$ cat config.mk
export PLATFORM = asap7
export DESIGN_NAME = packet_loss_window_ctrl
export DESIGN_NICKNAME = d
export VERILOG_FILES = /design/src/rtl/packet_loss_window_ctrl.sv
export SDC_FILE = /design/constraint.sdc
export NUM_CORES = 1
export LEC_CHECK = 0
export BUFFER_PORTS_ARGS = -buffer_cell BUFx2_ASAP7_75t_R
export CAP_MARGIN = 20
export CORE_ASPECT_RATIO = 1.1
export CORE_MARGIN = 2
export CORE_UTILIZATION = 35
export CORNER = WC
export CTS_BUF_LIST = BUFx8_ASAP7_75t_R BUFx16f_ASAP7_75t_R
export DETAILED_ROUTE_END_ITERATION = 8
export SKIP_CTS_REPAIR_TIMING = 1
export SYNTH_ARGS = -nofsm -noshare
export SYNTH_HDL_FRONTEND = slang
export SYNTH_SLANG_ARGS = --single-unit
$ cat constraint.sdc
# times in ps, capacitances in fF
create_clock -name clk -period 635 [get_ports clk]
set_input_delay 31.75 -clock clk [delete_from_list [all_inputs] [get_ports clk]]
set_output_delay 31.75 -clock clk [all_outputs]
set_load 10 [all_outputs]
$ cat src/rtl/packet_loss_window_ctrl.sv
// ---------------------------------------------------------------------------
// packet_loss_window_ctrl
//
// Measurement-window controller for the four-lane packet loss counter bank.
// A timer counts fixed windows of WINDOW_CYCLES clocks. At each window end
// the packed lane counts are captured, the counter bank is cleared with a
// one-cycle pulse, and a per-window report is published: snapshot, per-lane
// saturating running totals, per-lane threshold alarms and a completed-window
// count.
//
// Window sequence: IDLE -> COUNT (WINDOW_CYCLES cycles) -> CAPTURE -> CLEAR
// -> REPORT -> COUNT ... ; a drop of enable during COUNT aborts to IDLE.
//
// Build option:
//   STICKY_ALARM_EN  when defined, alarm bits are set-only and cleared only
//                    by clear_totals or reset_n; otherwise each report
//                    rewrites the alarm vector.
//
// Ports:
//   clk               system clock
//   reset_n           asynchronous active-low reset
//   enable            level, 1 = run windows, 0 = idle
//   clear_totals      sync pulse, zeroes totals, window_count (and sticky alarms)
//   error_count[31:0] packed lane counts, lane i = bits [8i+7:8i]
//   en_reset_counter  one-cycle clear pulse to the counter bank
//   snapshot[31:0]    error_count captured at the last window end
//   snapshot_valid    one-cycle pulse, snapshot/totals/alarm/window_count
//                     hold the new report values in this cycle
//   alarm[3:0]        per-lane threshold alarm
//   window_count[15:0] completed windows, wraps 0xFFFF -> 0
//   rd_sel[1:0]       lane select for rd_total
//   rd_total          combinational read of the running total of lane rd_sel
// ---------------------------------------------------------------------------
module packet_loss_window_ctrl #(
    parameter logic [31:0] WINDOW_CYCLES = 32'd27000000,
    parameter int          TOTAL_W       = 16,
    parameter logic [7:0]  ALARM_THRESH  = 8'd8
) (
    input  logic               clk,
    input  logic               reset_n,
    input  logic               enable,
    input  logic               clear_totals,
    input  logic [31:0]        error_count,
    output logic               en_reset_counter,
    output logic [31:0]        snapshot,
    output logic               snapshot_valid,
    output logic [3:0]         alarm,
    output logic [15:0]        window_count,
    input  logic [1:0]         rd_sel,
    output logic [TOTAL_W-1:0] rd_total
);

    typedef enum logic [2:0] {
        ST_IDLE    = 3'd0,
        ST_COUNT   = 3'd1,
        ST_CAPTURE = 3'd2,
        ST_CLEAR   = 3'd3,
        ST_REPORT  = 3'd4
    } state_e;

    localparam logic [31:0] LAST_TICK = WINDOW_CYCLES - 32'd1;

    state_e               state_q, state_d;
    logic [31:0]          timer_q, timer_d;
    logic                 en_reset_counter_q, en_reset_counter_d;
    logic [31:0]          snapshot_q, snapshot_d;
    logic                 snapshot_valid_q, snapshot_valid_d;
    logic [3:0]           alarm_q, alarm_d;
    logic [15:0]          window_count_q, window_count_d;
    logic [TOTAL_W-1:0]   total_q [4];
    logic [TOTAL_W-1:0]   total_d [4];
    logic                 report_upd_s;
    logic [3:0]           lane_hit_s;

    // Zero-extended lane add into a running total, clamped at all-ones.
    function automatic logic [TOTAL_W-1:0] sat_add(
        input logic [TOTAL_W-1:0] acc,
        input logic [7:0]         lane
    );
        logic [TOTAL_W:0] sum;
        sum = {1'b0, acc} + {{(TOTAL_W-7){1'b0}}, lane};
        if (sum[TOTAL_W]) begin
            sat_add = {TOTAL_W{1'b1}};
        end else begin
            sat_add = sum[TOTAL_W-1:0];
        end
    endfunction

    // Next-state and window timer.
    always_comb begin
        state_d = state_q;
        timer_d = timer_q;
        case (state_q)
            ST_IDLE: begin
                timer_d = 32'd0;
                if (enable) begin
                    state_d = ST_COUNT;
                end else begin
                    state_d = ST_IDLE;
                end
            end
            ST_COUNT: begin
                // An abort takes priority over a window end in the same cycle.
                if (!enable) begin
                    state_d = ST_IDLE;
                    timer_d = 32'd0;
                end else if (timer_q == LAST_TICK) begin
                    state_d = ST_CAPTURE;
                    timer_d = 32'd0;
                end else begin
                    state_d = ST_COUNT;
                    timer_d = timer_q + 32'd1;
                end
            end
            ST_CAPTURE: begin
                state_d = ST_CLEAR;
                timer_d = 32'd0;
            end
            ST_CLEAR: begin
                state_d = ST_REPORT;
                timer_d = 32'd0;
            end
            ST_REPORT: begin
                timer_d = 32'd0;
                if (enable) begin
                    state_d = ST_COUNT;
                end else begin
                    state_d = ST_IDLE;
                end
            end
            default: begin
                state_d = ST_IDLE;
                timer_d = 32'd0;
            end
        endcase
    end

    // Registered outputs: each one is computed for the state being entered,
    // so the pulse and the report values appear in that state's cycle.
    always_comb begin
        en_reset_counter_d = (state_q == ST_CAPTURE);
        snapshot_valid_d   = (state_q == ST_CLEAR);
        if (state_q == ST_CAPTURE) begin
            snapshot_d = error_count;
        end else begin
            snapshot_d = snapshot_q;
        end
    end

    // The report is committed on the edge entering REPORT, from the snapshot
    // taken one cycle earlier.
    assign report_upd_s = (state_q == ST_CLEAR);

    // Per-lane threshold hits of the captured snapshot.
    always_comb begin
        lane_hit_s = 4'b0000;
        for (int i = 0; i < 4; i++) begin
            lane_hit_s[i] = (snapshot_q[8*i +: 8] >= ALARM_THRESH);
        end
    end

    // Running totals and window count; clear_totals beats a coincident report.
    always_comb begin
        for (int i = 0; i < 4; i++) begin
            if (clear_totals) begin
                total_d[i] = {TOTAL_W{1'b0}};
            end else if (report_upd_s) begin
                total_d[i] = sat_add(total_q[i], snapshot_q[8*i +: 8]);
            end else begin
                total_d[i] = total_q[i];
            end
        end
        if (clear_totals) begin
            window_count_d = 16'd0;
        end else if (report_upd_s) begin
            window_count_d = window_count_q + 16'd1;
        end else begin
            window_count_d = window_count_q;
        end
    end

`ifdef STICKY_ALARM_EN
    // Set-only alarms; only clear_totals (or reset) drops them.
    always_comb begin
        if (clear_totals) begin
            alarm_d = 4'b0000;
        end else if (report_upd_s) begin
            alarm_d = alarm_q | lane_hit_s;
        end else begin
            alarm_d = alarm_q;
        end
    end
`else
    // Alarms reflect the most recent window only.
    always_comb begin
        if (report_upd_s) begin
            alarm_d = lane_hit_s;
        end else begin
            alarm_d = alarm_q;
        end
    end
`endif

    // State, timer and output registers.
    always_ff @(posedge clk or negedge reset_n) begin
        if (!reset_n) begin
            state_q            <= ST_IDLE;
            timer_q            <= 32'd0;
            en_reset_counter_q <= 1'b0;
            snapshot_q         <= 32'd0;
            snapshot_valid_q   <= 1'b0;
            alarm_q            <= 4'b0000;
            window_count_q     <= 16'd0;
            for (int i = 0; i < 4; i++) begin
                total_q[i] <= {TOTAL_W{1'b0}};
            end
        end else begin
            state_q            <= state_d;
            timer_q            <= timer_d;
            en_reset_counter_q <= en_reset_counter_d;
            snapshot_q         <= snapshot_d;
            snapshot_valid_q   <= snapshot_valid_d;
            alarm_q            <= alarm_d;
            window_count_q     <= window_count_d;
            for (int i = 0; i < 4; i++) begin
                total_q[i] <= total_d[i];
            end
        end
    end

    assign en_reset_counter = en_reset_counter_q;
    assign snapshot         = snapshot_q;
    assign snapshot_valid   = snapshot_valid_q;
    assign alarm            = alarm_q;
    assign window_count     = window_count_q;
    assign rd_total         = total_q[rd_sel];

endmodule

======== After elaboration in Yosys (flattened, before gate mapping) ========
Cells that the tools add are included.
Widths: inputs -> output; s select.
word-level totals
  bits in registers ....................... 153
  bits of input ports ..................... 38
  output and inout port bits .............. 70
cells by class
  $add $sub $neg .......................... 6
  order comparisons ....................... 5
  eq/ne operators ......................... 5
  multiplexer cells ....................... 24
  bitwise operators ....................... 1
  reductions and logical operators ........ 3
operators by type and width
  kind                   number
  $mux 16                16
  $mux 32                3
  $add 16x8->17          4
  $add 32x1->32 const B  1
  $bmux 16 s2            1
  $eq 32x25->1 const B   1
  $ge 8x4->1 const B     4
  $add 16x1->16 const B  1
  $pmux 3 s4             1
  $eq 3x2->1 const B     2
  $mux 2                 2
  $eq 3x1->1 const B     1
  $eq 3x3->1 const B     1
  $ge 3x3->1 const B     1
  $logic_not 3->1        1
  $not 2->3              1
  $reduce_bool 2->1      1
  $reduce_or 2->1        1
  $mux 1                 1

======== Logic depth before layout (Yosys ltp) ========
Gate-level depths: netlist (run 1).
  depth after elaboration ................. 4
  gate-level depth with buffers ........... 11
  mapped depth without buffers ............ 9

======== Worst setup path before layout (run 1) ========
OpenSTA, ideal clock, no wires.
  path type ............................... register -> register
  from .................................... reg timer_q[1]
  to ...................................... reg timer_q[31]
  library setup time ...................... 33.3 ps
  arrival ................................. 591.6 ps
  data required time ...................... 601.7 ps
  path slack .............................. 10.1 ps
  cell stages (with the launch flop) ...... 8
  buffers on the path ..................... 0
  path through ............................ DFFASRHQNx1 -> OR5x1 -> OR4x1 -> OR3x1 -> OR3x1 -> OR5x1 -> XOR2x2 -> AND2x4
on the way
  word-level cells in the longest chain between the ends .. 4
  elaborated cells between the ends (all ways) .. 5
  those cells by class .................... add/sub: 1; eq/ne: 1; mux: 3
ends and longest elaborated chain
  what                                                  RTL line  RTL
  start, declared                                       64        logic [31:0] timer_q, timer_d;
  start signal, assigned                                219       timer_q <= timer_d;
  $add 32x1->32 / $eq 32x25->1 (equally long branches)  112, 107
  $mux 32 *                                             107       end else if (timer_q == LAST_TICK) begin
  $mux 32 *                                             104       if (!enable) begin
  $mux 32 *                                             93        case (state_q)
  net timer_d[31]                                       64
The timed path passes the listed nets; every way through them passes the cells marked *.
A chain may end at the register's enable or synchronous reset.

======== Worst setup path after layout (run 1) ========
Ends and elaborated chain as after synthesis.

==> results.md, run 1 <==
* Status: complete, no violations
* Crit end category: register
* # setup viols final at 0
* Pre-CTS setup slack at between 50 and 60 ps
* Achievable Freq at 1705 MHz
* XOR/XNOR Fraction of Synth Area at 0.04556
* Crit path largest cell delay at around 110 ps
* TNS Setup at 0 ps
* Final Hold Viols at 0
* I/O Pins at about 110
* Crit path launch type: register
* Initial Utilization at 0.3546
* Hold WC Path Type: in -> reg
* Die area at 615.0 um^2
* Comb pwr share at 0.085
* Most frequent cell after synthesis: DFFASRHQNx1
* Worst hold stages at 4
* Yosys cell types at 36
* Fin crit period at slightly below 600 ps
* Largest family of logic cells by synthesized area: simple AND/OR/NAND/NOR gates
* Worst Slack Setup Final at approximately 48 ps
* Largest area contributor in the netlist: DFFASRHQNx1
* Switching pwr at 0.0001273 W
* Fin Clk Skew at just over 9 ps
* Mean Syn Cell Area at ~0.13 um^2
* Syn-to-layout area delta at 19.23%
* Worst hold start: enable
* Total CTS buffers at 17
* Vias after detailed routing at about 11000
* GRT Total Usage at 0.06701
* Pleak at between 2000 and 2500 nW
* R2r setup slk at approximately 48 ps
* Final wirelength at 3.482 mm
* TritonRoute pass-1 iters at 5
* Worst path arrival time at between 600 and 700 ps
* Slew HR at 0.3223
* Reg clk slew, reported paths at between 15 and 20 ps
* CTS Buffer Depth at 2
* Switching Share at 0.3102
* First-pass GRT wire length at roughly 5.3 mm
* Drt drc at 0
* Fin nets at 1475
* Ys async rst share at 1.000
* Adder-Cell Fraction of Synth Area at 0.02793
* Slew @ Worst Pin at between 200 and 250 ps
* #FFs+latches synth at between 150 and 200
* Post-synthesis simple-gate area fraction at 0.2392
* CTS H-Tree Depth at 4
* Synth warn at 1
* Hold path endpoint: state_q[0]
* Design internal power at between 0.0002 and 0.0003 W
* Die height at 25.81 um
* Vias per inst at about 7.1
* Ratio of cells with drive above 1 in the final layout at 0.3568
* Number of DRC markers in iteration 0 at approximately 330
* Top cells by count, synth: DFFASRHQNx1 (152), INVx1 (128), AO21x1 (96)
* Crit-path cells: OR5x1 > OR4x1 > OR3x1 > OR3x1 > OR5x1 > XOR2x2 > AND2x4
* HPWL Detailed at between 2 and 3 mm
* N_diodes at 0
* Number of buffers added on ports at roughly 110
* Slowest CP cell: DFFASRHQNx1
* Slew Viols, Final at 0
* CP Max Fanout at 6
* Die width at around 24 um
* RSZ-0062 raised after global routing: no
* Overflow left after global routing at 0
* ANT nets after route at 0
* Clk Latency, worst-skew pair at ~120 ps
* Top-area cell type share of the netlist area at 0.3807
* Top post-synthesis cells by area: DFFASRHQNx1 (38%), AO21x1 (5.5%), NOR2x1 (4.8%)
* Worst r2r src: timer_q[1]
* Cell Count, Final, Fillers Out at approximately 1600
* Sink Count at roughly 150
* Reg2reg path depth at 7
* Core box area at roughly 430 um^2
* CTS tree: built
* Largest net degree at the start of global routing at 70
* Reg2reg end: timer_q[31]
* Critical path origin: timer_q[1]
* Setup CP Type: reg -> reg
* Fin crit share at 0.9238
* Register area share after synthesis at 0.3807
* Number of global-route vias before repair at between 9000 and 10000
* Worst EP required at slightly above 700 ps
* Mapped Area at 151.4 um^2
* Routed length per instance at about 2.2 um
* Routability cong. at 0.5659
* Row count at 80
* Post-synthesis cell count at about 1100
* Top_reg_cell synth: DFFASRHQNx1
* Flop pwr share at 0.294
* Clk root buf: BUFx8
* Complex-gate fraction of the synthesized area at 0.2236
* Worst VDD drop at 1.791 mV
* Max_cap viols at 0
* Placed cell count at roughly 1500
* Pwr Density at 2275 nW/um^2
* Clock power share at 0.620
-- cells by family after synthesis --
logic type,Yosys count
flops,152
compound gates,280
fa+ha+maj,30
simple gates,394
xor+xnor,43
buf+inv,223
other cells,1
-- cell usage in the layout (no fill, tap or decap), types with 5 or more instances in the layout --
cell type / instances
AOI221x1: 16
XOR2x2: 10
AND2x2: 27
AND4x1: 6
OR5x1: 15
MAJx2: 26
AO21x1: 96
OA31x2: 12
DFFASRHQNx1: 152
XNOR2x2: 33
OR3x1: 40
OR2x2: 52
AOI21x1: 20
OAI21x1: 26
OA21x2: 29
INVx1: 127
OR4x1: 51
NOR2x1: 83
AND3x1: 53
TIEHIx1: 152
NAND2x1: 58
AOI211x1: 5
OA211x2: 46
AO221x1: 17
BUFx16f: 16
BUFx2: 223
BUFx6f: 6
-- per-stage QoR --
step | util | hold slack [ps] | total power, W | area (um^2)
2_1_floorplan | - | 3.502 | 0.0001424 | 158.0
3_3_place_gp | 0.3891 | 50.23 | 0.0001527 | 166.1
3_5_place_dp | 0.3891 | 50.67 | 0.0001528 | 166.1
4_1_cts | 0.4054 | -77.97 | 0.0004093 | 173.1
5_1_grt | 0.4227 | 1.026 | 0.0004254 | 180.5
6_report | 0.4227 | 5.202 | 0.0004106 | 180.5
-- routing by layer --
metal	GRT usage	up-vias	wire (um)
M7	0	-	0
M6	0	0	0
M5	0.02137	2	110
M4	0.01923	85	256
M3	0.1322	514	1730
M2	0.1548	6403	1384
M1	-	4335	-
-- power by group through the flow --
stage | logic, W | clock network, W | registers (W)
6_report | 0.0000351 | 0.000255 | 0.000121
5_1_grt | 0.0000373 | 0.000267 | 0.000121
4_1_cts | 0.0000293 | 0.000259 | 0.000121
3_5_place_dp | 0.0000292 | 0 | 0.000124
3_3_place_gp | 0.0000291 | 0 | 0.000124
2_1_floorplan | 0.0000188 | 0 | 0.000124
-- worst max-delay path by stage --
stage	to	slack [ps]
finish	timer_q[31]	48
global route	timer_q[31]	35
CTS	timer_q[31]	49
detailed placement	timer_q[31]	56
global placement	timer_q[31]	59
floorplan	timer_q[31]	10
-- layout make-up --
cell class | count | area (um^2)
clock buffer | 17 | 5.307
tie | 152 | 6.648
fill | 2220 | 246.4
clock inverter | 15 | 1.662
multi-input combinational | 747 | 81.17
inverter | 128 | 5.628
tap | 160 | 4.666
sequential | 152 | 57.62
timing repair buffer | 235 | 17.77
-- flip-flops by register name (all words and copies together), names as in the netlist --
register,count
total_q,64
snapshot,32
timer_q,32
window_count,16
alarm,4
state_q,2
en_reset_counter,1
snapshot_valid,1
-- worst max-delay path, delay by kind of cell, from the launching register on --
family                    cells  cell delay [ps]
DFF                           1              110
xor gates and xnor gates      1               57
and+or+nand+nor               6              384
Note: power is estimated with default switching activity, not from simulation.
==> inputs of run 2 (changes only) <==
==> constraint.sdc (replaced) <==
# times in ps, capacitances in fF
create_clock -name clk -period 635 [get_ports clk]
set_input_delay 31.75 -clock clk [delete_from_list [all_inputs] [get_ports clk]]
set_output_delay 31.75 -clock clk [all_outputs]
set_load 5 [all_outputs]
==> run 2 against run 1 <==
Against the previous run: via count increased by 1.3%; critical path depth is the same; utilization is 0.061 points higher; non-clock buffer count up 1; critical endpoint unchanged; routed wire length is 0.20% lower.
==> results.md, run 2 (synthesis results as in run 1) <==
* Number of DRC markers in iteration 0 at 278 (-16%)
* Die height at 25.81 um (unchanged)
* First-pass GRT wire length at 5.280 mm (-0.58%)
* Status: complete, no violations
* CTS tree: built
* Worst r2r src: timer_q[1]
* Fin crit period at 588.5 ps (+1.922 ps)
* Max_cap viols at 0 (unchanged)
* Reg2reg end: timer_q[31]
* CTS H-Tree Depth at 4 (unchanged)
* Pleak at 2136 nW (+0.28%)
* Slew Viols, Final at 0 (unchanged)
* Placed inst area at 166.0 um^2 (about the same)
* Number of global-route vias before repair at 9721 (-1.4%)
* Achievable Freq at 1699 MHz (-0.33%)
* Critical path origin: timer_q[1]
* Largest net degree at the start of global routing at 70 (unchanged)
* Final wirelength at 3.475 mm (-0.20%)
* CP Max Fanout at 6 (unchanged)
* Reg clk slew, reported paths at 19 ps (about the same)
* Setup CP Type: reg -> reg
* Worst hold start: enable
* N_diodes at 0 (unchanged)
* Hold WC Path Type: in -> reg
* Pwr Density at 2309 nW/um^2 (+1.5%)
* Hold path endpoint: state_q[0]
* CTS Buffer Depth at 2 (unchanged)
* TritonRoute pass-1 iters at 4 (-1)
* Vias per inst at 7.144 (+1.2%)
* Ratio of cells with drive above 1 in the final layout at 0.3580 (+0.001136)
* Worst EP required at 718 ps (about the same)
* Final Hold Viols at 0 (unchanged)
* Max FFs per register at 64 (unchanged)
* Syn-to-layout area delta at 19.40%
* Worst hold stages at 4 (unchanged)
* Slew @ Worst Pin at 260.5 ps (+43.61 ps)
* Sink Count at 152 (unchanged)
* Fin Clk Skew at 10.27 ps (+1.221 ps)
* Vias after detailed routing at 11480 (+1.3%)
* Reg2reg path depth at 7 (unchanged)
* Die width at 23.83 um (unchanged)
* Most frequent cells in the layout: BUFx2 (225), DFFASRHQNx1 (152), TIEHIx1 (152), INVx1 (126), AO21x1 (96)
* GRT Total Usage at 0.06660 (-0.0004128)
* Crit end category: register
* Most common cell after layout, fill and taps aside: BUFx2
* Worst path arrival time at 671 ps (+3 ps)
* # setup viols final at 0 (unchanged)
* R2r setup slk at 46 ps (-2 ps)
* TNS Setup at 0 ps (unchanged)
* Total CTS buffers at 17 (unchanged)
* RSZ-0062 raised after global routing: no
* Worst VDD drop at 1.983 mV (+11%)
* Slew HR at 0.1860 (-0.1363)
* HPWL Detailed at 2.535 mm (-0.46%)
* I/O Pins at 108 (unchanged)
* Clk root buf: BUFx8
* Fin area at 180.7 um^2 (+0.15%)
* Number of buffers added on ports at 107 (unchanged)
* Core box area at 426.9 um^2 (unchanged)
* Crit path launch type: register
* Clk Latency, worst-skew pair at 118 ps (about the same)
* Fin crit share at 0.9268 (+0.003028)
* ANT nets after route at 0 (unchanged)
* Initial Utilization at 0.3546 (unchanged)
* Overflow left after global routing at 0 (unchanged)
* Reg with most FFs: total_q
* Row count at 80 (unchanged)
* Die area at 615.0 um^2 (unchanged)
* Routability cong. at 0.5703 (+0.78%)
* Fin nets at 1476 (+0.068%)
* Drt drc at 0 (unchanged)
* Routed length per instance at 2.162 um (-0.26%)
[run 2: layer usage]
metal	GRT usage	routed length, um	part of all wire	vias to the layer above
M2	0.1540	1403	0.40	6514
M3	0.1325	1713	0.49	538
M5	0.01944	109	0.031	2
M4	0.01923	248	0.071	90
M7	0	0	0	-
M6	0	0	0	0
M1	-	-	-	4337
[run 2: area by class of cell]
cell class / count / area (um^2)
multi-input combinational: 747 / 81.17
clock buffer: 19 / 5.657
clock inverter: 13 / 1.575
tap: 160 / 4.666
inverter: 128 / 5.628
sequential: 152 / 57.62
timing repair buffer: 236 / 17.77
tie: 152 / 6.648
fill: 2205 / 246.2
[run 2: power breakdown]
part / internal, W / leakage [nW] / switching (W)
sequential: 0.000120 / 273 / 0.000000196
combinational: 0.0000110 / 1720 / 0.0000203
clock: 0.000158 / 141 / 0.000106
total: 0.000289 / 2140 / 0.000126
[run 2: critical path, cell delays in order, from the launching register on]
cell and delay, ps:
DFFASRHQNx1 110, OR5x1 87, OR4x1 65, OR3x1 51, OR3x1 69, OR5x1 87, XOR2x2 57, AND2x4 26
[run 2: through the flow]
| step | std cells | power (W) | setup WS [ps] | hold slack [ps] | util |
|---|---|---|---|---|---|
| 2_1_floorplan | 1274 | 0.0001404 | 10.05 | 3.502 | - |
| 3_3_place_gp | 1474 | 0.0001506 | 58.91 | 50.24 | 0.3889 |
| 3_5_place_dp | 1474 | 0.0001507 | 55.37 | 50.30 | 0.3889 |
| 4_1_cts | 1506 | 0.0004159 | 50.91 | -76.23 | 0.4059 |
| 5_1_grt | 1607 | 0.0004309 | 35.44 | 3.088 | 0.4234 |
| 6_report | 1607 | 0.0004173 | 46.48 | 5.674 | 0.4234 |
[run 2: how the worst max path moves through the flow]
| stage | to | slack [ps] |
|---|---|---|
| floorplan | timer_q[31] | 10 |
| global placement | timer_q[31] | 59 |
| detailed placement | timer_q[31] | 55 |
| CTS | timer_q[31] | 51 |
| global route | timer_q[31] | 35 |
| finish | timer_q[31] | 46 |
==> inputs of run 3 (changes only) <==
- CORE_ASPECT_RATIO: 1.1 -> 1.75
==> run 3 against run 2 <==
Against the previous run: the run now ends with hold timing unresolved; clock skew increased by 1.5 ps; count of clock-buffer cells in the layout decreased by 2; setup slack got worse by 4.2 ps; routed wire length increased by 0.95%; first-iteration DRC count increased by 2.5%; maximum frequency decreased by 0.70%; clock power increased by 8.7%; sequential power about the same.
==> results.md, run 3 (synthesis results as in run 1) <==
* Status: complete, but fails checks
* Failing checks: hold timing
* Slowest CP cell: DFFASRHQNx1
* Number of global-route vias before repair at 9971 (+2.6%)
* Clock power share at 0.650 (+0.019)
* Slew @ Worst Pin at 214.4 ps (-46.05 ps)
* Crit-path cells: OR5x1 > OR4x1 > OR3x1 > OR3x1 > OR5x1 > XOR2x2 > AND2x4
* Vias per inst at 6.801 (-4.8%)
* Pleak at 2144 nW (+0.41%)
* Worst Path Buf+Inv at 0 (unchanged)
* Slew Viols, Final at 0 (unchanged)
* Core box area at 427.0 um^2 (about the same)
* Hold WC Path Type: in -> reg
* CTS H-Tree Depth at 4 (unchanged)
* Die width at 19.72 um (-17%)
* Max FFs per register at 64 (unchanged)
* ANT nets after route at 0 (unchanged)
* Placed cell count at 1513 (+2.6%)
* Comb pwr share at 0.076 (-0.003)
* Number of DRC markers in iteration 0 at 285 (+2.5%)
* Fin crit share at 0.9334 (+0.006557)
* Most frequent cells in the layout: BUFx2 (224), DFFASRHQNx1 (152), TIEHIx1 (152), INVx1 (126), AO21x1 (96)
* HPWL Detailed at 2.582 mm (+1.9%)
* Worst path arrival time at 677 ps (+5 ps)
* Drt drc at 0 (unchanged)
* Crit path launch type: register
* Placed inst area at 167.0 um^2 (+0.56%)
* Fin area at 183.4 um^2 (+1.5%)
* Die area at 621.4 um^2 (+1.0%)
* Routability cong. at 0.5571 (-2.3%)
* Crit end category: register
* TNS Setup at 0 ps (unchanged)
* R2r setup slk at 42 ps (-4 ps)
* Achievable Freq at 1687 MHz (-0.70%)
* TritonRoute pass-1 iters at 4 (unchanged)
* Max_cap viols at 0 (unchanged)
* Design internal power at 0.0002907 W (+0.62%)
* Worst hold slack at -2.439 ps (-8.113 ps)
* Worst EP required at 719 ps (about the same)
* Sink Count at 152 (unchanged)
* I/O Pins at 108 (unchanged)
* Final Hold Viols at 1 (+1)
* Reg clk slew, reported paths at 23 ps (+4 ps)
* Pwr Density at 2400 nW/um^2 (+3.9%)
* Vias after detailed routing at 11200 (-2.4%)
* Most common cell after layout, fill and taps aside: BUFx2
* Number of buffers added on ports at 107 (unchanged)
* Overflow left after global routing at 0 (unchanged)
* Clk Latency, worst-skew pair at 119 ps (about the same)
* Reg with most FFs: total_q
* Cell Count, Final, Fillers Out at 1647 (+2.5%)
* Worst VDD drop at 1.991 mV (+0.39%)
* Switching pwr at 0.0001473 W (+17%)
* Flop pwr share at 0.274 (-0.016)
* Final wirelength at 3.508 mm (+0.95%)
* Fin Clk Skew at 11.82 ps (+1.542 ps)
* Fin nets at 1474 (-0.14%)
* Slew HR at 0.3299 (+0.1439)
* N_diodes at 0 (unchanged)
* Switching Share at 0.3347 (+0.03212)
* Row count at 101 (+26%)
* Largest net degree at the start of global routing at 72 (+2.9%)
* Initial Utilization at 0.3545 (about the same)
* RSZ-0062 raised after global routing: no
* Crit path largest cell delay at 113 ps (+3 ps)
* Ratio of cells with drive above 1 in the final layout at 0.3571 (-0.0008886)
* CTS Buffer Depth at 2 (unchanged)
* Setup CP Type: reg -> reg
* CTS tree: built
* Total CTS buffers at 17 (unchanged)
* CP Max Fanout at 6 (unchanged)
* Syn-to-layout area delta at 21.18%
* Fin crit period at 592.7 ps (+4.164 ps)
* Die height at 31.51 um (+22%)
* # setup viols final at 0 (unchanged)
* GRT Total Usage at 0.06643 (-0.0001689)
* Largest delay share family, worst path: simple AND/OR/NAND/NOR gates
* Routed length per instance at 2.130 um (-1.5%)
* First-pass GRT wire length at 5.325 mm (+0.85%)
* Clk root buf: BUFx8
## run 3: cell type report
cell class                      count  area, um^2
Clock buffer                       17       5.307
Clock inverter                     15       3.616
Fill cell                        2229       243.6
Inverter                          128       5.628
Multi-Input combinational cell    747       81.17
Sequential cell                   152       57.62
Tap cell                          202       5.890
Tie cell                          152       6.648
Timing Repair Buffer              234       17.55
## run 3: path summary, 6_finish.rpt
| path | end | cells past startpoint | startpoint |
|---|---|---|---|
| worst max-delay path | timer_q[31] | 7 | timer_q[1] |
| worst min-delay path | window_count[15] | 3 | clear_totals |
| worst max register to register | timer_q[31] | 7 | timer_q[1] |
| worst min register to register | total_q[63] | 1 | total_q[63] |
| max in group asynchronous | total_q[45] | 5 | reset_n |
| min in group asynchronous | snapshot[6] | 5 | reset_n |
## run 3: per-layer routing
layer  track usage  part of all wire  routed length, um  vias to the layer above
M5         0.01768             0.024                 85                        0
M6               0                 0                  0                        0
M7               0                 0                  0                        -
M4         0.02087             0.069                243                       69
M1               -                 -                  -                     4333
M3          0.1443              0.54               1894                      415
M2          0.1388              0.37               1285                     6384
## run 3: through the flow
step	total power [W]	hold WS, ps	utilization	setup WS (ps)
6_report	0.0004402	-2.439	0.4295	42.32
5_1_grt	0.0004546	0.01397	0.4295	28.25
4_1_cts	0.0004385	-72.20	0.4119	43.76
3_5_place_dp	0.0001510	56.95	0.3910	50.50
3_3_place_gp	0.0001509	56.68	0.3910	51.72
2_1_floorplan	0.0001404	3.502	-	10.05
## run 3: tightest hold or removal path, cell delays in order
cell     delay (ps)
BUFx2            19
BUFx2            58
AOI21x1          25
## run 3: power groups by stage
stage                     Sequential, W  Clock [W]  Combinational (W)
after global routing           0.000121   0.000298          0.0000358
after CTS                      0.000121   0.000290          0.0000275
after detailed placement       0.000124          0          0.0000275
after global placement         0.000124          0          0.0000274
after floorplan                0.000124          0          0.0000168
final                          0.000121   0.000286          0.0000333
